This design was run with modified .lib files in place of the original ASAP7 PDK's. Gate delays, capacitances and power were changed (see the excerpt below), so these are not the results of the original ASAP7. The PDK's .lef, .gds and wire RC files are unchanged.

$ cat src/rtl/imc_obuf_pkg.sv
// Shared definitions for the IMC output-buffer read path: FSM states and pipeline geometry.
package imc_obuf_pkg;

  typedef enum logic [1:0] {
    ST_IDLE  = 2'd0,
    ST_RUN   = 2'd1,
    ST_DRAIN = 2'd2,
    ST_DONE  = 2'd3
  } obuf_state_e;

  localparam int OBUF_SKID_DEPTH = 2;
  localparam int OBUF_RD_LATENCY = 1;

endpackage

$ cat src/rtl/imc_obuf_reader_if.sv
// Control, buffer read port and output stream of the output-buffer reader, seen from the reader (master).
interface imc_obuf_reader_if #(
  parameter int DATA_WIDTH = 32,
  parameter int ADDR_WIDTH = 7
);
  logic                  start;
  logic [ADDR_WIDTH-1:0] base_addr;
  logic [ADDR_WIDTH:0]   num_words;
  logic                  busy;
  logic                  done;
  logic                  buf_empty;
  logic [DATA_WIDTH-1:0] buf_rd_data;
  logic                  buf_rd_cs;
  logic                  buf_rd_en;
  logic [ADDR_WIDTH-1:0] buf_rd_addr;
  logic                  m_valid;
  logic [DATA_WIDTH-1:0] m_data;
  logic                  m_last;
  logic                  m_ready;

  modport master (
    input  start, base_addr, num_words, buf_empty, buf_rd_data, m_ready,
    output busy, done, buf_rd_cs, buf_rd_en, buf_rd_addr, m_valid, m_data, m_last
  );

  modport slave (
    output start, base_addr, num_words, buf_empty, buf_rd_data, m_ready,
    input  busy, done, buf_rd_cs, buf_rd_en, buf_rd_addr, m_valid, m_data, m_last
  );
endinterface

$ cat src/rtl/imc_obuf_skid.sv
// Small FIFO holding words returned by the buffer until the consumer accepts them.
module imc_obuf_skid
  import imc_obuf_pkg::*;
#(
  parameter int DATA_WIDTH = 32,
  parameter int DEPTH      = OBUF_SKID_DEPTH
) (
  input  logic                           clk,
  input  logic                           rst,
  input  logic                           push_i,
  input  logic [DATA_WIDTH-1:0]          push_dat_i,
  input  logic                           pop_i,
  output logic [DATA_WIDTH-1:0]          head_dat_o,
  output logic                           full_o,
  output logic                           empty_o,
  output logic [$clog2(DEPTH+1)-1:0]     count_o
);
  localparam int PW = (DEPTH > 1) ? $clog2(DEPTH) : 1;
  localparam int CW = $clog2(DEPTH+1);

  logic [DATA_WIDTH-1:0] mem_q [DEPTH];
  logic [PW-1:0]         wr_ptr_q, rd_ptr_q;
  logic [CW-1:0]         cnt_q, cnt_d;
  logic                  pop_ok;

  assign pop_ok = pop_i && (cnt_q != '0);
  assign cnt_d  = cnt_q + CW'(push_i) - CW'(pop_ok);

  always_ff @(posedge clk) begin
    if (rst) begin
      for (int i = 0; i < DEPTH; i++) mem_q[i] <= '0;
      wr_ptr_q <= '0;
      rd_ptr_q <= '0;
      cnt_q    <= '0;
    end else begin
      if (push_i) begin
        mem_q[wr_ptr_q] <= push_dat_i;
        wr_ptr_q        <= wr_ptr_q + PW'(1);
      end
      if (pop_ok) rd_ptr_q <= rd_ptr_q + PW'(1);
      cnt_q <= cnt_d;
    end
  end

  assign head_dat_o = mem_q[rd_ptr_q];
  assign empty_o    = (cnt_q == '0);
  assign full_o     = (cnt_q == CW'(DEPTH));
  assign count_o    = cnt_q;

endmodule

$ cat src/rtl/imc_obuf_reader.sv
// Fetches num_words entries from the output buffer (wrapping at RAM_DEPTH) and streams them out
// with last-word marking, absorbing the buffer's registered read latency and consumer backpressure.
module imc_obuf_reader
  import imc_obuf_pkg::*;
#(
  parameter int DATA_WIDTH = 32,
  parameter int ADDR_WIDTH = 7,
  parameter int RAM_DEPTH  = 64
) (
  input  logic               clk,
  input  logic               rst,
  imc_obuf_reader_if.master  bus
);
  localparam int CW  = ADDR_WIDTH + 1;
  localparam int OCW = $clog2(OBUF_SKID_DEPTH + 1);

  obuf_state_e                 state_q;
  logic [CW-1:0]               num_q, issued_q, acc_q;
  logic [ADDR_WIDTH-1:0]       addr_q, addr_d;
  logic [OBUF_RD_LATENCY-1:0]  inflight_q;
  logic                        busy_q, done_q;

  logic                        skid_empty, skid_full, land;
  logic [OCW-1:0]              skid_cnt;
  logic [DATA_WIDTH-1:0]       skid_head;
  logic                        issue, pop, last_word;
  logic [2:0]                  pending;

  assign pop       = !skid_empty && bus.m_ready;
  assign last_word = (acc_q == num_q - CW'(1));
  assign land      = inflight_q[OBUF_RD_LATENCY-1];
  assign addr_d    = (addr_q == ADDR_WIDTH'(RAM_DEPTH-1)) ? '0 : addr_q + ADDR_WIDTH'(1);

  // A word leaving the skid this cycle frees its slot, so full-rate streaming keeps issuing.
  assign pending = 3'(skid_cnt) + 3'($countones(inflight_q));
  assign issue   = (state_q == ST_RUN) && !bus.buf_empty && (issued_q < num_q) &&
                   (pending < 3'(OBUF_SKID_DEPTH) + 3'(pop));

  always_ff @(posedge clk) begin
    if (rst) begin
      state_q    <= ST_IDLE;
      num_q      <= '0;
      issued_q   <= '0;
      acc_q      <= '0;
      addr_q     <= '0;
      inflight_q <= '0;
      busy_q     <= 1'b0;
      done_q     <= 1'b0;
    end else begin
      inflight_q <= (inflight_q << 1) | OBUF_RD_LATENCY'(issue);
      if (pop) acc_q <= acc_q + CW'(1);
      if (issue) begin
        issued_q <= issued_q + CW'(1);
        addr_q   <= addr_d;
      end
      case (state_q)
        ST_IDLE: begin
          if (bus.start) begin
            num_q    <= bus.num_words;
            addr_q   <= bus.base_addr;
            issued_q <= '0;
            acc_q    <= '0;
            if (bus.num_words == '0) begin
              state_q <= ST_DONE;
              done_q  <= 1'b1;
            end else begin
              state_q <= ST_RUN;
              busy_q  <= 1'b1;
            end
          end
        end
        ST_RUN: begin
          if (issue && (issued_q + CW'(1) == num_q)) state_q <= ST_DRAIN;
        end
        ST_DRAIN: begin
          if (pop && last_word) begin
            state_q <= ST_DONE;
            busy_q  <= 1'b0;
            done_q  <= 1'b1;
          end
        end
        ST_DONE: begin
          state_q <= ST_IDLE;
          done_q  <= 1'b0;
        end
        default: state_q <= ST_IDLE;
      endcase
    end
  end

  imc_obuf_skid #(
    .DATA_WIDTH (DATA_WIDTH),
    .DEPTH      (OBUF_SKID_DEPTH)
  ) u_skid (
    .clk        (clk),
    .rst        (rst),
    .push_i     (land && !skid_full),
    .push_dat_i (bus.buf_rd_data),
    .pop_i      (pop),
    .head_dat_o (skid_head),
    .full_o     (skid_full),
    .empty_o    (skid_empty),
    .count_o    (skid_cnt)
  );

  assign bus.busy        = busy_q;
  assign bus.done        = done_q;
  assign bus.buf_rd_cs   = issue;
  assign bus.buf_rd_en   = issue;
  assign bus.buf_rd_addr = addr_q;
  assign bus.m_valid     = !skid_empty;
  assign bus.m_data      = skid_head;
  assign bus.m_last      = !skid_empty && last_word;

endmodule

$ cat src/flat_wrapper.sv
// flat-port wrapper written by rule: the top's interface ports become plain ports
module imc_obuf_reader_flat import imc_obuf_pkg::*;
#(
  parameter int DATA_WIDTH = 32,
  parameter int ADDR_WIDTH = 7,
  parameter int RAM_DEPTH  = 64
)
  (clk, rst, bus_start, bus_base_addr, bus_num_words, bus_buf_empty, bus_buf_rd_data, bus_m_ready, bus_busy, bus_done, bus_buf_rd_cs, bus_buf_rd_en, bus_buf_rd_addr, bus_m_valid, bus_m_data, bus_m_last);
  imc_obuf_reader_if #(.DATA_WIDTH(DATA_WIDTH), .ADDR_WIDTH(ADDR_WIDTH)) bus_i ();
  input  logic clk;
  input  logic rst;
  input wire logic [$bits(bus_i.start)-1:0] bus_start;
  input wire logic [$bits(bus_i.base_addr)-1:0] bus_base_addr;
  input wire logic [$bits(bus_i.num_words)-1:0] bus_num_words;
  input wire logic [$bits(bus_i.buf_empty)-1:0] bus_buf_empty;
  input wire logic [$bits(bus_i.buf_rd_data)-1:0] bus_buf_rd_data;
  input wire logic [$bits(bus_i.m_ready)-1:0] bus_m_ready;
  output wire logic [$bits(bus_i.busy)-1:0] bus_busy;
  output wire logic [$bits(bus_i.done)-1:0] bus_done;
  output wire logic [$bits(bus_i.buf_rd_cs)-1:0] bus_buf_rd_cs;
  output wire logic [$bits(bus_i.buf_rd_en)-1:0] bus_buf_rd_en;
  output wire logic [$bits(bus_i.buf_rd_addr)-1:0] bus_buf_rd_addr;
  output wire logic [$bits(bus_i.m_valid)-1:0] bus_m_valid;
  output wire logic [$bits(bus_i.m_data)-1:0] bus_m_data;
  output wire logic [$bits(bus_i.m_last)-1:0] bus_m_last;
  assign bus_i.start = bus_start;
  assign bus_i.base_addr = bus_base_addr;
  assign bus_i.num_words = bus_num_words;
  assign bus_i.buf_empty = bus_buf_empty;
  assign bus_i.buf_rd_data = bus_buf_rd_data;
  assign bus_i.m_ready = bus_m_ready;
  assign bus_busy = bus_i.busy;
  assign bus_done = bus_i.done;
  assign bus_buf_rd_cs = bus_i.buf_rd_cs;
  assign bus_buf_rd_en = bus_i.buf_rd_en;
  assign bus_buf_rd_addr = bus_i.buf_rd_addr;
  assign bus_m_valid = bus_i.m_valid;
  assign bus_m_data = bus_i.m_data;
  assign bus_m_last = bus_i.m_last;
  imc_obuf_reader #(.DATA_WIDTH(DATA_WIDTH), .ADDR_WIDTH(ADDR_WIDTH), .RAM_DEPTH(RAM_DEPTH)) u_core (.clk(clk), .rst(rst), .bus(bus_i));
endmodule
$ cat config.mk
export PLATFORM = asap7
export DESIGN_NAME = imc_obuf_reader_flat
export DESIGN_NICKNAME = d
export VERILOG_FILES = /design/src/rtl/imc_obuf_pkg.sv /design/src/rtl/imc_obuf_reader_if.sv /design/src/rtl/imc_obuf_skid.sv /design/src/rtl/imc_obuf_reader.sv /design/src/flat_wrapper.sv
export SDC_FILE = /design/constraint.sdc
export NUM_CORES = 1
export LEC_CHECK = 0
export BUFFER_PORTS_ARGS = -buffer_cell BUFx2_ASAP7_75t_R
export CORE_MARGIN = 1.2
export CORE_UTILIZATION = 45
export CORNER = TC
export DETAILED_ROUTE_END_ITERATION = 10
export MAX_ROUTING_LAYER = M5
export PLACE_DENSITY = 0.7
export SLEW_MARGIN = 30
export SYNTH_ARGS = -nofsm -noshare
export SYNTH_HDL_FRONTEND = slang
export SYNTH_SLANG_ARGS = --single-unit
export TC_NLDM_LIB_FILES = /design/modified/asap7sc7p5t_AO_RVT_TT_nldm_211120.lib /design/modified/asap7sc7p5t_INVBUF_RVT_TT_nldm_220122.lib /design/modified/asap7sc7p5t_OA_RVT_TT_nldm_211120.lib /design/modified/asap7sc7p5t_SIMPLE_RVT_TT_nldm_211120.lib /design/modified/asap7sc7p5t_SEQ_RVT_TT_nldm_220123.lib
$ cat constraint.sdc
# times in ps, capacitances in fF
create_clock -name clk -period 340 [get_ports clk]
set_input_delay 17 -clock clk [delete_from_list [all_inputs] [get_ports clk]]
set_output_delay 17 -clock clk [all_outputs]
set_load 2 [all_outputs]
$ cat asap7_excerpts/config.mk
# Some lines of asap7/config.mk
# A value set with ?= is a default, which the design's own settings replace.
export DONT_USE_CELLS          = *x1p*_ASAP7* *xp*_ASAP7*
export DONT_USE_CELLS          += SDF* ICG*
export MIN_ROUTING_LAYER       ?= M2
export MIN_CLK_ROUTING_LAYER   ?= M4
export MAX_ROUTING_LAYER       ?= M7
$ cat asap7_excerpts/tech.lef
# Some lines of asap7/lef/asap7_tech_1x_201209.lef
LAYER M1
  TYPE ROUTING ;
  DIRECTION VERTICAL ;
  PITCH 0.036 ;
  WIDTH 0.018 ;
END M1
LAYER M2
  TYPE ROUTING ;
  DIRECTION HORIZONTAL ;
  WIDTH 0.018 ;
  PITCH 0.045 0.036 ;
END M2
LAYER M3
  TYPE ROUTING ;
  DIRECTION VERTICAL ;
  PITCH 0.036 ;
  WIDTH 0.018 ;
END M3
LAYER M4
  TYPE ROUTING ;
  DIRECTION HORIZONTAL ;
  PITCH 0.048 ;
  WIDTH 0.024 ;
END M4
LAYER M5
  TYPE ROUTING ;
  DIRECTION VERTICAL ;
  PITCH 0.048 ;
  WIDTH 0.024 ;
END M5
LAYER M6
  TYPE ROUTING ;
  DIRECTION HORIZONTAL ;
  PITCH 0.064 ;
  WIDTH 0.032 ;
END M6
LAYER M7
  TYPE ROUTING ;
  DIRECTION VERTICAL ;
  PITCH 0.064 ;
  WIDTH 0.032 ;
  TYPE ROUTING ;
  DIRECTION VERTICAL ;
END M7
# Some lines of asap7/lef/asap7sc7p5t_28_R_1x_220121a.lef
SITE asap7sc7p5t
  CLASS CORE ;
  SIZE 0.054 BY 0.270 ;
END asap7sc7p5t
$ cat asap7_excerpts/setRC.tcl
# Some lines of asap7/setRC.tcl
# kohm/um and fF/um, for estimates until the routed wires are extracted.
set_layer_rc -layer M2 -resistance 4.62311E-02 -capacitance 1.84542E-01
set_layer_rc -layer M3 -resistance 3.63251E-02 -capacitance 1.53955E-01
set_layer_rc -layer M4 -resistance 2.03083E-02 -capacitance 1.89434E-01
set_layer_rc -layer M5 -resistance 1.93005E-02 -capacitance 1.71593E-01
set_layer_rc -layer M6 -resistance 1.18619E-02 -capacitance 1.76146E-01
set_layer_rc -layer M7 -resistance 1.25311E-02 -capacitance 1.47030E-01
set_wire_rc -signal -resistance 3.23151E-02 -capacitance 1.73323E-01
set_wire_rc -clock -resistance 5.13971E-02 -capacitance 1.44549E-01
$ cat asap7_excerpts/modified/cells.lib
/* modified .lib (not the original values) */
/* Excerpt of the modified library that the flow read. It holds, for a selection of cell families,
   the type with the most total area after synthesis of run 1. It also covers part of the worst
   setup path after layout of run 1. Delay tables are given for some arcs of that path, cut to the
   rows and columns near its slews and loads. Of an arc's conditions, only those that set its delay
   on the path are kept. The other tables are samples, cut to their first index points. All files
   have the units and conditions of the first. Everything else is left out. */
/* /design/modified/asap7sc7p5t_AO_RVT_TT_nldm_211120.lib (modified) */
library (asap7sc7p5t_AO_RVT_TT_nldm_211120) {
  delay_model : table_lookup;
  capacitive_load_unit (1,ff);
  leakage_power_unit : "1pW";
  time_unit : "1ps";
  voltage_unit : "1V";
  nom_voltage : 0.7;
  lu_table_template (delay_template_7x7_x1) {
    variable_1 : input_net_transition;
    variable_2 : total_output_net_capacitance;
  }
  power_lut_template (power_template_7x7_x1) {
    variable_1 : input_transition_time;
    variable_2 : total_output_net_capacitance;
  }
  cell (AO22x1_ASAP7_75t_R) {
    area : 0.13122;
    leakage_power () {
      value : 64.7082;
    }
    pin (Y) {
      direction : output;
      function : "(A1 * A2) + (B1 * B2)";
      internal_power () {
        related_pin : "B2";
        when : "(!A1 * !A2 * B1)";
        rise_power (power_template_7x7_x1) {
          index_1 ("5, 10");
          index_2 ("0.72, 1.44");
          values ( \
            "0.0964866, 0.100441", \
            "0.0938556, 0.0974063" \
          );
        }
      }
    }
    pin (A1) {
      direction : input;
      capacitance : 0.406882;
      rise_capacitance : 0.406882;
      fall_capacitance : 0.406282;
    }
    pin (A2) {
      direction : input;
      capacitance : 0.445348;
      rise_capacitance : 0.440642;
      fall_capacitance : 0.445348;
    }
    pin (B1) {
      direction : input;
      capacitance : 0.432656;
      rise_capacitance : 0.432656;
      fall_capacitance : 0.426832;
    }
    pin (B2) {
      direction : input;
      capacitance : 0.461552;
      rise_capacitance : 0.461552;
      fall_capacitance : 0.461331;
    }
  }
  cell (AOI21x1_ASAP7_75t_R) {
    area : 0.11664;
    pin (Y) {
      direction : output;
      function : "(!A1 * !B) + (!A2 * !B)";
      timing () {
        related_pin : "B";
        timing_sense : negative_unate;
        timing_type : combinational;
        when : "(A1 * !A2)";
        cell_fall (delay_template_7x7_x1) {
          index_1 ("10, 20");
          index_2 ("0.36, 0.72, 1.44");
          values ( \
            "5.9798, 6.91479, 8.47496", \
            "7.71586, 8.98624, 11.0556" \
          );
        }
      }
    }
    pin (A1) {
      direction : input;
      capacitance : 1.21265;
      rise_capacitance : 1.19772;
      fall_capacitance : 1.21265;
    }
    pin (A2) {
      direction : input;
      capacitance : 1.04999;
      rise_capacitance : 1.04999;
      fall_capacitance : 1.04909;
    }
    pin (B) {
      direction : input;
      capacitance : 1.23646;
      rise_capacitance : 1.23646;
      fall_capacitance : 1.23432;
    }
  }
}
/* /design/modified/asap7sc7p5t_INVBUF_RVT_TT_nldm_220122.lib (modified) */
library (asap7sc7p5t_INVBUF_RVT_TT_nldm_211120) {
  lu_table_template (delay_template_7x7_x1) {
    variable_1 : input_net_transition;
    variable_2 : total_output_net_capacitance;
  }
  cell (BUFx2_ASAP7_75t_R) {
    area : 0.0729;
    leakage_power () {
      value : 105.048;
    }
    pin (Y) {
      direction : output;
      function : "A";
    }
    pin (A) {
      direction : input;
      capacitance : 0.571679;
      rise_capacitance : 0.571679;
      fall_capacitance : 0.571626;
    }
  }
  cell (BUFx3_ASAP7_75t_R) {
    area : 0.08748;
    pin (Y) {
      direction : output;
      function : "A";
      timing () {
        related_pin : "A";
        timing_sense : positive_unate;
        timing_type : combinational;
        cell_fall (delay_template_7x7_x1) {
          index_1 ("20, 40, 80");
          index_2 ("1.44, 2.88, 5.76");
          values ( \
            "24.2248, 26.66, 30.7701", \
            "31.0515, 33.6134, 37.8597", \
            "40.4822, 43.2384, 47.7324" \
          );
        }
      }
    }
    pin (A) {
      direction : input;
      capacitance : 0.673661;
      rise_capacitance : 0.673661;
      fall_capacitance : 0.673636;
    }
  }
  cell (INVx1_ASAP7_75t_R) {
    area : 0.04374;
    leakage_power () {
      value : 29.6721;
    }
    pin (Y) {
      direction : output;
      function : "!A";
      timing () {
        related_pin : "A";
        timing_sense : negative_unate;
        timing_type : combinational;
        cell_rise (delay_template_7x7_x1) {
          index_1 ("5, 10");
          index_2 ("0.72, 1.44, 2.88");
          values ( \
            "9.53187, 13.5809, 21.4942", \
            "12.0051, 16.0299, 23.8918" \
          );
        }
      }
    }
    pin (A) {
      direction : input;
      capacitance : 0.613729;
      rise_capacitance : 0.613729;
      fall_capacitance : 0.613451;
    }
  }
}
/* /design/modified/asap7sc7p5t_OA_RVT_TT_nldm_211120.lib (modified) */
library (asap7sc7p5t_OA_RVT_TT_nldm_211120) {
  lu_table_template (delay_template_7x7_x1) {
    variable_1 : input_net_transition;
    variable_2 : total_output_net_capacitance;
  }
  power_lut_template (power_template_7x7_x1) {
    variable_1 : input_transition_time;
    variable_2 : total_output_net_capacitance;
  }
  cell (OA21x2_ASAP7_75t_R) {
    area : 0.10206;
    leakage_power () {
      value : 97.8021;
    }
    pin (Y) {
      direction : output;
      function : "(A1 * B) + (A2 * B)";
      timing () {
        related_pin : "A2";
        timing_sense : positive_unate;
        timing_type : combinational;
        cell_rise (delay_template_7x7_x1) {
          index_1 ("10, 20, 40");
          index_2 ("1.44, 2.88, 5.76");
          values ( \
            "28.7662, 33.5788, 41.9104", \
            "32.8568, 37.7135, 46.0369", \
            "39.8998, 44.8231, 53.2084" \
          );
        }
      }
      internal_power () {
        related_pin : "B";
        when : "(!A1 * A2)";
        rise_power (power_template_7x7_x1) {
          index_1 ("5, 10");
          index_2 ("1.44, 2.88");
          values ( \
            "0.224838, 0.235703", \
            "0.220045, 0.230582" \
          );
        }
      }
    }
    pin (A1) {
      direction : input;
      capacitance : 0.521403;
      rise_capacitance : 0.514316;
      fall_capacitance : 0.521403;
    }
    pin (A2) {
      direction : input;
      capacitance : 0.549798;
      rise_capacitance : 0.548889;
      fall_capacitance : 0.549798;
    }
    pin (B) {
      direction : input;
      capacitance : 0.538295;
      rise_capacitance : 0.538295;
      fall_capacitance : 0.531204;
    }
  }
}
/* /design/modified/asap7sc7p5t_SIMPLE_RVT_TT_nldm_211120.lib (modified) */
library (asap7sc7p5t_SIMPLE_RVT_TT_nldm_211120) {
  lu_table_template (delay_template_7x7_x1) {
    variable_1 : input_net_transition;
    variable_2 : total_output_net_capacitance;
  }
  cell (AND3x1_ASAP7_75t_R) {
    area : 0.08748;
    leakage_power () {
      value : 55.418;
    }
    pin (Y) {
      direction : output;
      function : "(A * B * C)";
    }
    pin (A) {
      direction : input;
      capacitance : 0.725399;
      rise_capacitance : 0.724595;
      fall_capacitance : 0.725399;
    }
    pin (B) {
      direction : input;
      capacitance : 0.680208;
      rise_capacitance : 0.680208;
      fall_capacitance : 0.665554;
    }
    pin (C) {
      direction : input;
      capacitance : 0.679317;
      rise_capacitance : 0.679317;
      fall_capacitance : 0.663311;
    }
  }
  cell (AND5x1_ASAP7_75t_R) {
    area : 0.11664;
    pin (Y) {
      direction : output;
      function : "(A * B * C * D * E)";
      timing () {
        related_pin : "A";
        timing_sense : positive_unate;
        timing_type : combinational;
        cell_rise (delay_template_7x7_x1) {
          index_1 ("20, 40");
          index_2 ("5.76, 11.52, 23.04");
          values ( \
            "49.7094, 69.7281, 108.553", \
            "54.2474, 74.2797, 113.11" \
          );
        }
      }
    }
    pin (A) {
      direction : input;
      capacitance : 0.634008;
      rise_capacitance : 0.631658;
      fall_capacitance : 0.634008;
    }
    pin (B) {
      direction : input;
      capacitance : 0.575224;
      rise_capacitance : 0.575224;
      fall_capacitance : 0.562085;
    }
    pin (C) {
      direction : input;
      capacitance : 0.574083;
      rise_capacitance : 0.574083;
      fall_capacitance : 0.55951;
    }
    pin (D) {
      direction : input;
      capacitance : 0.575853;
      rise_capacitance : 0.575853;
      fall_capacitance : 0.559978;
    }
    pin (E) {
      direction : input;
      capacitance : 0.62118;
      rise_capacitance : 0.62118;
      fall_capacitance : 0.604071;
    }
  }
  cell (NAND2x1_ASAP7_75t_R) {
    area : 0.08748;
    leakage_power () {
      value : 37.4066;
    }
    pin (Y) {
      direction : output;
      function : "(!A) + (!B)";
      timing () {
        related_pin : "A";
        timing_sense : negative_unate;
        timing_type : combinational;
        cell_rise (delay_template_7x7_x1) {
          index_1 ("5, 10");
          index_2 ("0.72, 1.44");
          values ( \
            "11.7261, 15.0757", \
            "13.6645, 17.124" \
          );
        }
      }
    }
    pin (A) {
      direction : input;
      capacitance : 0.861459;
      rise_capacitance : 0.861459;
      fall_capacitance : 0.829955;
    }
    pin (B) {
      direction : input;
      capacitance : 0.861588;
      rise_capacitance : 0.860293;
      fall_capacitance : 0.861588;
    }
  }
  cell (NOR2x1_ASAP7_75t_R) {
    area : 0.08748;
    leakage_power () {
      value : 41.852;
    }
    pin (Y) {
      direction : output;
      function : "(!A * !B)";
    }
    pin (A) {
      direction : input;
      capacitance : 1.01137;
      rise_capacitance : 0.97338;
      fall_capacitance : 1.01137;
    }
    pin (B) {
      direction : input;
      capacitance : 1.02735;
      rise_capacitance : 1.02735;
      fall_capacitance : 1.02486;
    }
  }
  cell (NOR2x2_ASAP7_75t_R) {
    area : 0.1458;
    pin (Y) {
      direction : output;
      function : "(!A * !B)";
      timing () {
        related_pin : "A";
        timing_sense : negative_unate;
        timing_type : combinational;
        cell_rise (delay_template_7x7_x1) {
          index_1 ("20, 40, 80");
          index_2 ("1.44, 2.88");
          values ( \
            "18.633, 23.1823", \
            "23.0754, 28.5365", \
            "28.7959, 36.0231" \
          );
        }
      }
    }
    pin (A) {
      direction : input;
      capacitance : 1.9501;
      rise_capacitance : 1.88127;
      fall_capacitance : 1.9501;
    }
    pin (B) {
      direction : input;
      capacitance : 2.07134;
      rise_capacitance : 2.07134;
      fall_capacitance : 2.06396;
    }
  }
  cell (OR2x2_ASAP7_75t_R) {
    area : 0.08748;
    leakage_power () {
      value : 73.5911;
    }
    pin (Y) {
      direction : output;
      function : "(A) + (B)";
    }
    pin (A) {
      direction : input;
      capacitance : 0.542187;
      rise_capacitance : 0.53014;
      fall_capacitance : 0.542187;
    }
    pin (B) {
      direction : input;
      capacitance : 0.557217;
      rise_capacitance : 0.557217;
      fall_capacitance : 0.555928;
    }
  }
  cell (OR5x1_ASAP7_75t_R) {
    area : 0.11664;
    pin (Y) {
      direction : output;
      function : "(A) + (B) + (C) + (D) + (E)";
      timing () {
        related_pin : "B";
        timing_sense : positive_unate;
        timing_type : combinational;
        cell_fall (delay_template_7x7_x1) {
          index_1 ("5, 10");
          index_2 ("1.44, 2.88");
          values ( \
            "46.1515, 53.6406", \
            "47.2649, 54.7224" \
          );
        }
      }
    }
    pin (A) {
      direction : input;
      capacitance : 0.552827;
      rise_capacitance : 0.552827;
      fall_capacitance : 0.551368;
    }
    pin (B) {
      direction : input;
      capacitance : 0.502544;
      rise_capacitance : 0.490227;
      fall_capacitance : 0.502544;
    }
    pin (C) {
      direction : input;
      capacitance : 0.500766;
      rise_capacitance : 0.488097;
      fall_capacitance : 0.500766;
    }
    pin (D) {
      direction : input;
      capacitance : 0.501441;
      rise_capacitance : 0.489034;
      fall_capacitance : 0.501441;
    }
    pin (E) {
      direction : input;
      capacitance : 0.54136;
      rise_capacitance : 0.528055;
      fall_capacitance : 0.54136;
    }
  }
  cell (XNOR2x2_ASAP7_75t_R) {
    area : 0.16038;
    leakage_power () {
      value : 113.538;
    }
    pin (Y) {
      direction : output;
      function : "(A * B) + (!A * !B)";
      timing () {
        related_pin : "A";
        timing_sense : positive_unate;
        timing_type : combinational;
        when : "B";
        cell_rise (delay_template_7x7_x1) {
          index_1 ("5, 10, 20");
          index_2 ("1.44, 2.88");
          values ( \
            "17.6518, 20.6308", \
            "18.5825, 21.5612", \
            "20.3947, 23.3635" \
          );
        }
      }
    }
    pin (A) {
      direction : input;
      capacitance : 0.826757;
      rise_capacitance : 0.823134;
      fall_capacitance : 0.826757;
    }
    pin (B) {
      direction : input;
      capacitance : 0.799296;
      rise_capacitance : 0.799296;
      fall_capacitance : 0.710404;
    }
  }
}
/* /design/modified/asap7sc7p5t_SEQ_RVT_TT_nldm_220123.lib (modified) */
library (asap7sc7p5t_SEQ_RVT_TT_nldm_220123) {
  lu_table_template (delay_template_7x7) {
    variable_1 : input_net_transition;
    variable_2 : total_output_net_capacitance;
  }
  power_lut_template (passive_power_template_7x1) {
    variable_1 : input_transition_time;
  }
  cell (DFFHQNx1_ASAP7_75t_R) {
    area : 0.2916;
    leakage_power () {
      value : 188.384;
    }
    pin (QN) {
      direction : output;
      function : "IQN";
      timing () {
        related_pin : "CLK";
        timing_sense : non_unate;
        timing_type : rising_edge;
        cell_fall (delay_template_7x7) {
          index_1 ("20, 40");
          index_2 ("1.44, 2.88");
          values ( \
            "61.7597, 70.9893", \
            "68.0085, 77.2361" \
          );
        }
      }
    }
    pin (CLK) {
      direction : input;
      capacitance : 0.436757;
      rise_capacitance : 0.43651;
      fall_capacitance : 0.436757;
      internal_power () {
        when : "(!D * !QN)";
        fall_power (passive_power_template_7x1) {
          index_1 ("5, 10, 20");
          values ( \
            "0.757465, 0.752935, 0.745148" \
          );
        }
      }
    }
    pin (D) {
      direction : input;
      capacitance : 0.514116;
      rise_capacitance : 0.514116;
      fall_capacitance : 0.51125;
    }
    ff (IQN,IQNN) {
      clocked_on : "CLK";
      next_state : "!D";
    }
  }
}
Results with the modified .lib:
---- Yosys cells after proc, flatten, opt, wreduce, memory -nomap -nowiden ----
Memory sizes are Yosys's and may differ from the RTL's. A register that Yosys moved wholly into a read port is not among the register bits.
Cells that the tools add are included.
word-level totals
  memories ................................ 1
  output and inout bits ................... 45
  word-level logic and storage cells ...... 92
  bits in registers ....................... 40
  bits in writable memories ............... 64
  input bits .............................. 52
memories
  name                 words  width  rd ports  clocked after Yosys merged registers in  write ports  line                 text
  u_core.u_skid.mem_q  2      32     1         1                                        2            imc_obuf_skid.sv:21  logic [DATA_WIDTH-1:0] mem_q [DEPTH];
cells by class
  mux-type cells .......................... 33
  add/sub/neg operators ................... 10
  equality and inequality tests ........... 12
  magnitude comparators ................... 2
  reductions and logical operators ........ 23
operators with widths
  operator                                           count
  two-way mux 8 bit                                  6
  two-way mux 32 bit                                 1
  OR reduction 32 bit                                1
  two-way mux 7 bit                                  4
  adder 8 x 1 -> 8 bit (second input constant)       2
  == test 8 bit                                      2
  two-way mux 1 bit                                  15
  logical AND 1 bit                                  9
  logical NOT 8 bit                                  1
  less-than comparator 8 bit                         1
  two-way mux 2 bit                                  4
  case mux 2 bit (4 select lines)                    1
  AND reduction 4 bit                                2
  subtractor 8 x 1 -> 8 bit (second input constant)  1
  adder 7 x 1 -> 7 bit (second input constant)       1
  == test 7 x 6 -> 1 bit (second input constant)     1
  == test 2 bit (second input constant)              3
  != test 2 bit (second input constant)              3
  logical NOT 2 bit                                  2
  != test 2 x 1 -> 1 bit (second input constant)     2
  nonzero test 2 bit                                 2
  adder 2 x 1 -> 3 bit                               1
  adder 2 x 1 -> 3 bit (first input constant)        1
  logical NOT 1 bit                                  3
  10 further kinds                                   11

---- Depth between registers and ports, before layout ----
Gate-level depths: netlist of run 1.
  depth in word-level cells ............... 9
  mapped depth ............................ 10
  depth with buffers taken out ............ 8

---- Modules after synthesis ----
From an unflattened synthesis of run 1, not the netlist that was laid out.
unflattened totals
  cell total of the unflattened synthesis .. 684
  area, all modules ....................... 83.529 um2
modules (own cells, without submodules)
  module           times used  sequential area each (um2)  area each (um2)  cells an instance
  imc_obuf_skid    1           20.120                      49.995           412
  imc_obuf_reader  1           10.498                      33.534           272

---- Least setup slack after synthesis of run 1 ----
No wires, ideal clock.
  path kind ............................... reg-to-reg
  from .................................... register u_core.issued_q[5]
  to ...................................... register u_core.addr_q[4], in the netlist u_core.bus.buf_rd_addr[4]
  clock period less this slack ............ 344.4 ps
  path slack .............................. -4.4 ps
  setup time .............................. 15.9 ps
  data arrival time ....................... 328.5 ps
  buffers on the path ..................... 1
  required time ........................... 324.1 ps
  stages on the path, launching flop included .. 10
  cell sequence ........................... DFFHQNx1 INVx2 AO22x1 OA211x2 AO211x2 INVx4 AND3x1 BUFx6f AND5x1 OR4x2
on the way
  word-level cells in the longest chain between the ends .. 6
RTL lines
  what                              line                   text
  start: declaration                imc_obuf_reader.sv:18  logic [CW-1:0] num_q, issued_q, acc_q;
  start signal: assignment          imc_obuf_reader.sv:53  issued_q <= issued_q + CW'(1);
  less-than comparator 8 bit *      imc_obuf_reader.sv:36  assign issue = (state_q == ST_RUN) && !bus.buf_empty && (issued_q < num_q) &&
  logical AND 1 bit * (2 in a row)  imc_obuf_reader.sv:36
  two-way mux 7 bit *               imc_obuf_reader.sv:52  if (issue) begin
  two-way mux 7 bit                 imc_obuf_reader.sv:58  if (bus.start) begin
  two-way mux 7 bit *               imc_obuf_reader.sv:56  case (state_q)
  end signal: assignment            imc_obuf_reader.sv:54  addr_q <= addr_d;
  end signal: assignment            imc_obuf_reader.sv:60  addr_q <= bus.base_addr;
  end: declaration                  imc_obuf_reader.sv:19  logic [ADDR_WIDTH-1:0] addr_q, addr_d;
Mark *: on every way between the ends. The rest lies on a longest branch, timed or not.
A chain may end at the register's enable or synchronous reset.

---- Final worst setup path of run 1 ----
  from .................................... register u_core.issued_q[4]
  to ...................................... register u_core.state_q[1]
on the way
  word-level cells in the longest chain between the ends .. 6
  elaborated cells between the ends (all ways) .. 8
  classes of those cells .................. add/sub (1); order compare (1); eq/ne (2); reduce/logical (4)
RTL lines
  what                                                          line                   text
  branches (longest 3 deep; another with adder 8 x 1 -> 8 bit)  --
  logical AND 1 bit *                                           imc_obuf_reader.sv:73  if (issue && (issued_q + CW'(1) == num_q)) state_q <= ST_DRAIN;
  != test 2 bit (no source line) *                              --
  AND reduction 3 bit (no source line) *                        --
  end signal: assignment                                        imc_obuf_reader.sv:41  state_q <= ST_IDLE;
  end signal: assignment                                        imc_obuf_reader.sv:73
  end signal: assignment                                        imc_obuf_reader.sv:77  state_q <= ST_DONE;
  end: declaration                                              imc_obuf_reader.sv:17  obuf_state_e state_q;
Every way passes the cells marked *.

---- Use of the excerpt's cells after synthesis of run 1 ----
cells by type
  library cell      count  area (um2)
  DFFHQNx1          105    30.618
  OA21x2            73     7.450
  AO22x1            35     4.593
  INVx1             95     4.155
  NAND2x1           45     3.937
  BUFx2             45     3.280
  XNOR2x2           18     2.887
  AND3x1            27     2.362
  AOI21x1           10     1.166
  NOR2x1            11     0.962
  OR2x2             11     0.962
  AND5x1            4      0.467
  OR5x1             3      0.350
  NOR2x2            2      0.292
  BUFx3             2      0.175
  other types (22)  132    15.003
  all cells         618    78.659

---- Slew, load and delay along the final worst setup path of run 1 ----
Extracted parasitics: loads include the wires, and delays are computed at the effective capacitance, not at the whole load.
launch
  path kind ............................... reg-to-reg
  launch clock arrival .................... 74.7 ps
arc by arc
  library cell  arc      edges       input wire delay (ps)  slew at the input (ps)  load (fF)  arc delay (ps)
  DFFHQNx1      CLK->QN  rise->fall  0.0                    32.8                    2.54       72.7
  BUFx3         A->Y     fall->fall  0.1                    36.8                    1.72       30.4
  OR5x1         E->Y     fall->fall  0.2                    10.6                    4.09       65.2
  NOR2x2        A->Y     fall->rise  0.3                    43.1                    1.66       24.3
  AND5x1        A->Y     rise->rise  0.2                    23.7                    1.41       35.4
  AOI21x1       B->Y     rise->fall  0.1                    18.8                    0.61       8.4
  OR5x1         B->Y     fall->fall  0.0                    9.0                     2.00       49.9
  OAI21x1       B->Y     fall->rise  0.1                    26.8                    0.84       15.2
  OA21x2        A2->Y    rise->rise  0.1                    27.1                    0.69       32.8
end of the path
  data arrival time ....................... 410.2 ps
  required time ........................... 402.2 ps
  path slack .............................. -8.1 ps

Results with the modified .lib:
==> impl_metrics.tcl, run 1 <==
set metrics [dict create \
    numClockSinks 105 \
    path_common_cell "OR5x1" \
    drive_gt1_frac 0.526 \
    violations "setup timing" \
    worstPathMaxFanout 4 \
    fmax_mhz 2870 \
    p_total_uw 952 \
    worst_pin_slew_ps 134 \
    final-setup-viol-count 2 \
    critPathKind "flop to flop" \
    synthAdderAreaFrac 0 \
    cts_buffer_depth 2 \
    slew_headroom 0.582 \
    yosysMostFrequentCell "DFFHQNx1" \
    postPlaceCellArea_um2 88.3 \
    vdd.ir_drop.worst_v 0.00295 \
    synth_comb_area_leader "compound AO/OA/AOI/OAI gates" \
    fin_tns_setup_ps -10.3 \
    netlist_instances 618 \
    area_delta_synth_final_pct 30.4 \
    synth.ff_latch_count 105 \
    die_h_um 15.6 \
    hold_slack_ps 4.39 \
    synth.distinct_cells 37 \
    gp_congestion 0.610 \
    core_um2 171 \
    cts_tree "built" \
    fin_crit_ps 348 \
    syn_area_um2 78.7 \
    power_leakage_nw 71.6 \
    start_kind "flop" \
    drt_iter0_markers 38 \
    synth_area_per_cell_um2 0.127 \
    grt_pass1_wl_mm 2.70 \
    grt.total_usage 0.108 \
    synth_nets 670 \
    synth_commonest_cells "DFFHQNx1, INVx1, OA21x2" \
    slew_violations 0 \
    nNetsFinal 912 \
    seq_area_frac_synth 0.389 \
    grt_setup_unrepaired "yes" \
    cts-buffers-inserted 9 \
    min_period_over_period 1.02 \
    grt_max_degree 55 \
    async_flop_share 0 \
    diodes 0 \
    die_area_um2 244 \
    synth_area_leaders "DFFHQNx1, OA21x2, OAI21x1" \
    wl_per_cell_um 1.74 \
    vias 6142 \
    portBuffers 96 \
    path_clk_slew_ps 33 \
    crit_required_ps 402 \
    power.density_nw_per_um2 9290 \
    num_rows 48 \
    fin_skew_ps 6.02 \
    cts-root-buf "BUFx4" \
    synthXorXnorAreaFrac 0.0489 \
    ys.flop_type "DFFHQNx1" \
    fill_cells 845 \
    drcViolationCount 0 \
    dp_hpwl_mm 1.13 \
    drt_first_pass_iters 3 \
    via_per_inst 6.39 \
    synth_compound_area_frac 0.286 \
    drt-total-wl_mm 1.67 \
    die_width_um 15.6 \
    yosys.area.top_type "DFFHQNx1" \
    worstSetupEndpointType "flop" \
    final-hold-violation-count 0 \
    regArea_um2 30.6 \
    synth-simple-area-share 0.169 \
    synth_top_area_frac 0.389 \
    start_util 0.461 \
    crit_chain "BUFx3 > OR5x1 > NOR2x2 > AND5x1 > AOI21x1 > OR5x1 > OAI21x1 > OA21x2" \
    cpPeakStageDelay_ps 73 \
    yosysWarnings 1 \
    status "finished, violations left" \
    crit_slowest_cell "DFFHQNx1" \
    clock_latency_ps 75 \
    worstPathArrival_ps 410 \
    setup_slack_ps -8.07 \
    cap_viol_max_count 0 \
    final_antenna_net_count 0 \
    multi_input_area_um2 40.0 \
    fin_area_um2 103 \
    h-tree-depth 3 \
    grt_pass1_vias 5962 \
    ios 97 \
    hold_path.class "primary input to flop" \
    overflow 0 \
]
[cell usage in the layout (no fill, tap or decap), types with 12 or more instances in the layout]
| cell type | netlist | final |
|---|---|---|
| OA21x2 | 73 | 73 |
| DFFHQNx1 | 105 | 103 |
| AND3x1 | 27 | 26 |
| INVx1 | 95 | 92 |
| XNOR2x2 | 18 | 18 |
| OAI21x1 | 41 | 41 |
| OA211x2 | 15 | 15 |
| AND2x2 | 12 | 12 |
| BUFx2 | 45 | 215 |
| AO21x1 | 12 | 12 |
| BUFx3 | 2 | 58 |
| AO22x1 | 35 | 35 |
| NAND2x1 | 45 | 43 |
[registers in the layout, indices dropped and copies added, names as in the netlist, named ones only]
register                cells
u_core.issued_q             8
u_core.bus.done             1
u_core.state_q              2
u_core.u_skid.count_o       2
u_core.num_q                8
u_core.u_skid.mem_q        64
u_core.u_skid.wr_ptr_q      1
u_core.inflight_q           1
u_core.bus.busy             1
u_core.bus.buf_rd_addr      7
u_core.acc_q                8
u_core.u_skid.rd_ptr_q      1
[path summary, 6_finish.rpt]
check	slack, ps	startpoint	depth (start not counted)	endpoint
hold / removal	4	rst	3	u_core.bus.buf_rd_addr[1]
hold reg to reg	74	u_core.acc_q[3]	2	u_core.acc_q[3]
setup reg to reg	-8	u_core.issued_q[4]	8	u_core.state_q[1]
setup / recovery	-8	u_core.issued_q[4]	8	u_core.state_q[1]
[what timing repair did]
action                     in CTS  in global routing
pin swaps                      13                  2
gates resized for setup        14                  7
gates cloned                    0                  1
setup buffers                  17                  5
setup endpoints to repair      18                 14
hold endpoints to repair       78                  2
hold buffers                  120                  2
[worst max-delay path, delay by kind of cell (launching register included)]
| family | cells | cell delay (ps) |
|---|---|---|
| flops | 1 | 73 |
| buf+inv | 1 | 30 |
| simple gates | 4 | 175 |
| compound gates | 3 | 56 |
[power breakdown]
| part | total [mW] | switching [mW] | leakage (nW) | internal, mW |
|---|---|---|---|---|
| registers | 0.506 | 0.00780 | 19.1 | 0.498 |
| logic | 0.167 | 0.0688 | 49.8 | 0.0984 |
| clock network | 0.279 | 0.121 | 2.67 | 0.159 |
[cell families (layout without fill, tap and decap cells)]
| group | Yosys count | in the layout |
|---|---|---|
| flip-flops | 105 | 105 |
| XOR/XNOR | 24 | 24 |
| buffers and inverters | 150 | 397 |
| AND/OR/NAND/NOR | 143 | 143 |
| AO/OA/AOI/OAI | 196 | 196 |
[final cells by class]
class                           count  share of cell area
Multi-Input combinational cell    363               0.390
Sequential cell                   105               0.299
Timing Repair Buffer              281               0.215
Inverter                          100              0.0441
Tap cell                           96              0.0273
Clock buffer                       14              0.0229
Clock inverter                      2             0.00185
[metal layers]
metal / wire length, µm / global-route usage
M4: 147 / 0.0241
M5: 52 / 0.0210
M7: 0 / -
M3: 823 / 0.172
M6: 0 / -
M2: 643 / 0.185
[metrics by stage]
| stage | util | instances | setup slack, ps |
|---|---|---|---|
| floorplan | - | 618 | -0.807 |
| global placement | 0.517 | 800 | 5.09 |
| detailed placement | 0.517 | 800 | -2.68 |
| CTS | 0.595 | 953 | -7.15 |
| global route | 0.600 | 961 | -17.8 |
| finish | 0.600 | 961 | -8.07 |
Power figures use the tool's default switching activity.
==> run 2: changes to the inputs <==
- MAX_ROUTING_LAYER: M5 -> unset
Results with the modified .lib:
==> run 2 against run 1 <==
Effect of this change:
- the flow still finishes with violations (setup timing)
- total power is 3.6% lower
- clock power is 11% lower
- count of clock-buffer cells in the layout is 1 lower
- routed wire length is 0.12% lower
- register-to-register slack hardly changed
- sequential share of layout area is 0.25 points higher
- fmax hardly changed
- cell count is 0.10% lower
- worst hold slack worse by 0.24 ps
- critical path depth stayed put
- critical endpoint unchanged
==> impl_metrics.tcl, run 2 (synthesized netlist as in run 1, its figures left out) <==
set metrics [dict create \
    nNetsFinal 911 \
    start_util 0.461 \
    reg2reg_from "u_core.issued_q[4]" \
    drt_iter0_markers 121 \
    final_antenna_net_count 0 \
    hold_depth 4 \
    place_inst 800 \
    power_leakage_nw 70.0 \
    p_seq_frac 0.551 \
    grt_max_degree 55 \
    fin_skew_ps 5.71 \
    layout_commonest_cell "BUFx2" \
    switching_share 0.214 \
    multi_input_area_um2 40.0 \
    numClockSinks 105 \
    ios 97 \
    critPathKind "flop to flop" \
    hold_path.class "primary input to flop" \
    worstSetupEndpointType "flop" \
    h-tree-depth 3 \
    clock_latency_ps 76 \
    worst_pin_slew_ps 136 \
    slew_violations 0 \
    drt-total-wl_mm 1.67 \
    grt.total_usage 0.0829 \
    final-setup-viol-count 6 \
    slew_headroom 0.574 \
    via_per_inst 6.49 \
    netSwitchingPower_uw 196 \
    cts_tree "built" \
    fin_crit_ps 348 \
    cts_buffer_depth 2 \
    num_rows 48 \
    power.density_nw_per_um2 9030 \
    min-delay-start "bus_m_ready" \
    wl_per_cell_um 1.74 \
    overflow 0 \
    vias 6229 \
    worstPathMaxFanout 4 \
    drt_first_pass_iters 4 \
    dp_hpwl_mm 1.14 \
    core_um2 171 \
    die_area_um2 244 \
    vdd.ir_drop.worst_v 0.00338 \
    cts-root-buf "BUFx4" \
    largest_register_ffs 64 \
    final_cell_mix "BUFx2, DFFHQNx1, INVx1" \
    combPwrFrac 0.179 \
    diodes 0 \
    min_period_over_period 1.02 \
    r2r_end "u_core.state_q[1]" \
    die_width_um 15.6 \
    reg2regPathDepth 8 \
    dp_slack_ps -2.12 \
    violations "setup timing" \
    layoutNonFillerInstCount 960 \
    fill_cells 860 \
    clock_power_share 0.270 \
    drive_gt1_frac 0.522 \
    r2r_slack_ps -8 \
    cap_viol_max_count 0 \
    cts-buffers-inserted 9 \
    path_clk_slew_ps 33 \
    drcViolationCount 0 \
    gp_congestion 0.553 \
    status "finished, violations left" \
    regArea_um2 30.6 \
    final-hold-violation-count 0 \
    crit_required_ps 402 \
    grt_setup_unrepaired "yes" \
    setup_slack_ps -7.89 \
    worstPathArrival_ps 409 \
    die_h_um 15.6 \
    start_kind "flop" \
    p_int_uw 722 \
    area_delta_synth_final_pct 29.3 \
    grt_pass1_vias 5881 \
    fmax_mhz 2870 \
    holdPathEnd "u_core.acc_q[0]" \
    portBuffers 96 \
    grt_pass1_wl_mm 2.69 \
    largest-register "u_core.u_skid.mem_q" \
]
-- run 2: cell count changes in the layout (fill, tap and decap cells not counted), sizes merged --
cell  before  now
BUF      295  293
INV      102  103
-- run 2: what timing repair did --
item,CTS,global route
setup buffers,16,2
pin swaps,8,3
setup endpoints to repair,19,14
hold buffers,120,6
gates resized for setup,9,3
hold endpoints to repair,78,6
-- run 2: how the worst max path moves through the flow --
| stage | from | to | slack (ps) | cells after the start |
|---|---|---|---|---|
| global route | u_core.num_q[0] | bus_m_last | -22 | 7 |
| detailed placement | u_core.issued_q[4] | u_core.bus.buf_rd_addr[4] | -2 | 8 |
| CTS | u_core.issued_q[4] | u_core.state_q[1] | -8 | 8 |
| floorplan | u_core.issued_q[5] | u_core.bus.buf_rd_addr[4] | -0.8 | 9 |
| global placement | u_core.issued_q[1] | u_core.state_q[1] | 5 | 7 |
| finish | u_core.issued_q[4] | u_core.state_q[1] | -8 | 8 |
-- run 2: final cells by class --
| type | instances | area share |
|---|---|---|
| clock inverter | 3 | 0.00272 |
| tap | 96 | 0.0275 |
| inverter | 100 | 0.0442 |
| sequential | 105 | 0.301 |
| timing repair buffer | 280 | 0.212 |
| clock buffer | 13 | 0.0188 |
| multi-input combinational | 363 | 0.393 |
-- run 2: per-stage QoR --
step / total power [mW] / utilization / setup TNS [ps] / area [µm²] / hold WS [ps]
2_1_floorplan: 0.626 / - / -1.50 / 78.7 / 19.9
3_3_place_gp: 0.660 / 0.517 / 0 / 88.3 / 39.4
3_5_place_dp: 0.661 / 0.517 / -2.12 / 88.3 / 39.7
4_1_cts: 0.919 / 0.591 / -25.0 / 101 / 1.22
5_1_grt: 0.938 / 0.596 / -122 / 102 / 0.272
6_report: 0.918 / 0.596 / -36.3 / 102 / 4.16
-- run 2: worst max-delay path, cell delays in order, from the launching register on --
cell and delay, ps:
DFFHQNx1 76, BUFx3 32, OR5x1 60, NOR2x2 24, AND5x1 36, AOI21x1 8
OR5x1 49, OAI21x1 15, OA21x2 32
-- run 2: power groups by stage --
stage                     clock network [mW]  logic, mW  registers [mW]
after global placement                     0      0.133           0.527
after global routing                   0.261      0.171           0.506
final                                  0.248      0.165           0.506
after CTS                              0.251      0.162           0.506
after detailed placement                   0      0.134           0.528
after floorplan                            0     0.0977           0.528
-- run 2: layer usage --
layer  track usage  routed length (µm)
M2           0.181                 633
M3           0.172                 833
M4          0.0241                 140
M5          0.0240                  58
M6               0                   0
M7               0                   0
==> run 3: changes to the inputs <==
- ABC_CLOCK_PERIOD_IN_PS: unset -> 340
- PLACE_DENSITY: 0.7 -> 0.81
Results with the modified .lib:
==> run 3 against run 2 <==
Effect of this change:
- the flow still finishes with violations (setup timing)
- non-clock buffer count decreased by 5
- critical endpoint is now bus_buf_rd_en
- clock power up 6%
- worst hold slack better by 1.1 ps
- largest cell class unchanged
- sequential power is essentially flat
==> impl_metrics.tcl, run 3 (synthesized netlist as in run 1, its figures left out) <==
set metrics [dict create \
    diodes 0 \
    p_seq_frac 0.543 \
    layoutNonFillerInstCount 955 \
    critPathKind "flop to primary output" \
    drt_first_pass_iters 4 \
    power.density_nw_per_um2 9160 \
    p_int_uw 737 \
    critical_path_depth 7 \
    vias 6152 \
    cpPeakStageDelay_ps 73 \
    portBuffers 96 \
    crit_chain "XNOR2x2 > AND2x2 > OA211x2 > AO211x2 > INVx4 > BUFx12f > BUFx6f" \
    die_width_um 15.6 \
    area_delta_synth_final_pct 29.4 \
    gp_congestion 0.557 \
    grt_pass1_vias 6028 \
    cts_tree "built" \
    start_util 0.461 \
    drt_iter0_markers 128 \
    crit_required_ps 323 \
    cts_buffer_depth 2 \
    numClockSinks 105 \
    die_h_um 15.6 \
    num_rows 48 \
    layout_commonest_cell "BUFx2" \
    final-hold-violation-count 0 \
    status "finished, violations left" \
    netSwitchingPower_uw 195 \
    cts-root-buf "BUFx4" \
    grt_setup_unrepaired "yes" \
    die_area_um2 244 \
    h-tree-depth 3 \
    dp_slack_ps 3.94 \
    cp_top_family "compound AO/OA/AOI/OAI gates" \
    drcViolationCount 0 \
    via_per_inst 6.44 \
    r2r_slack_ps 0.3 \
    setup_slack_ps -3.79 \
    path_clk_slew_ps 32 \
    reg2regPathDepth 10 \
    switching_share 0.209 \
    core_um2 171 \
    place_inst 801 \
    grt_max_degree 42 \
    fin_skew_ps 5.18 \
    largest_register_ffs 64 \
    final_cell_mix "BUFx2, DFFHQNx1, INVx1" \
    grt_pass1_wl_mm 2.71 \
    cts-buffers-inserted 9 \
    drt-total-wl_mm 1.65 \
    crit_slowest_cell "DFFHQNx1" \
    min_period_over_period 1.01 \
    crit_start "u_core.issued_q[6]" \
    slew_violations 0 \
    vdd.ir_drop.worst_v 0.00393 \
    largest-register "u_core.u_skid.mem_q" \
    dp_hpwl_mm 1.14 \
    overflow 0 \
    power_leakage_nw 70.8 \
    worstPathMaxFanout 3 \
    hold_path.class "primary input to flop" \
    hold_depth 3 \
    final-setup-viol-count 2 \
    worstPathArrival_ps 327 \
    violations "setup timing" \
    combPwrFrac 0.175 \
    reg2reg_from "u_core.issued_q[6]" \
    fmax_mhz 2910 \
    worstSetupEndpointType "primary output" \
    nNetsFinal 906 \
    critical_path.endpoint "bus_buf_rd_en" \
    ios 97 \
    grt.total_usage 0.0832 \
    cap_viol_max_count 0 \
    slew_headroom 0.577 \
    r2r_end "u_core.bus.buf_rd_addr[0]" \
    cp_num_buf_inv 3 \
    start_kind "flop" \
    clock_power_share 0.282 \
    wl_per_cell_um 1.73 \
    drive_gt1_frac 0.519 \
    clock_latency_ps 75 \
    fin_crit_ps 344 \
    worst_pin_slew_ps 135 \
    final_antenna_net_count 0 \
]
run 3: what timing repair did:
| action | CTS | global route |
|---|---|---|
| pin swaps | 6 | 3 |
| setup buffers | 4 | 12 |
| gates resized for setup | 13 | 2 |
| endpoints found under the setup margin | 3 | 36 |
| endpoints found under the hold margin | 78 | 3 |
| hold buffers | 119 | 3 |
run 3: worst min path at each step:
stage	start	end	slack, ps
CTS	bus_num_words[7]	u_core.num_q[7]	0.05
floorplan	bus_buf_rd_data[0]	u_core.u_skid.mem_q[0][0]	20
global placement	bus_buf_rd_data[28]	u_core.u_skid.mem_q[0][28]	39
finish	bus_num_words[2]	u_core.num_q[2]	5
detailed placement	bus_buf_rd_data[27]	u_core.u_skid.mem_q[0][27]	40
global route	bus_buf_rd_data[26]	u_core.u_skid.mem_q[1][26]	0.5
run 3: final cells by class:
cell class / instances / area [µm²]
Fill cell: 787 / 69.0
Multi-Input combinational cell: 363 / 39.9
Sequential cell: 105 / 30.6
Timing Repair Buffer: 275 / 21.6
Inverter: 100 / 4.49
Tap cell: 96 / 2.80
Clock buffer: 14 / 2.14
Clock inverter: 2 / 0.204
run 3: power by group through the flow:
stage,clock network (mW),logic (mW),registers (mW)
2_1_floorplan,0,0.0977,0.528
3_3_place_gp,0,0.131,0.528
3_5_place_dp,0,0.132,0.528
4_1_cts,0.265,0.159,0.507
5_1_grt,0.275,0.170,0.507
6_report,0.263,0.163,0.506
run 3: layer usage:
metal	wire, µm	share of wire	up-vias	GRT usage
M1	-	-	2527	-
M2	601	0.36	3242	0.175
M3	845	0.51	316	0.179
M4	136	0.083	67	0.0260
M5	64	0.039	0	0.0222
M6	0	0	0	0
M7	0	0	-	0
run 3: through the flow:
stage	hold WS (ps)	total power, mW	utilization	setup TNS, ps	cell area [µm²]
after floorplan	19.9	0.626	-	-1.50	78.7
after CTS	0.0530	0.931	0.588	-13.6	100
after detailed placement	39.7	0.660	0.518	0	88.5
after global placement	39.5	0.658	0.518	0	88.5
after global routing	0.458	0.952	0.596	-72.3	102
final	5.30	0.932	0.596	-7.55	102
run 3: tightest hold or removal path: stages:
cell	delay, ps
BUFx2	15
OR2x2	18
OA211x2	28
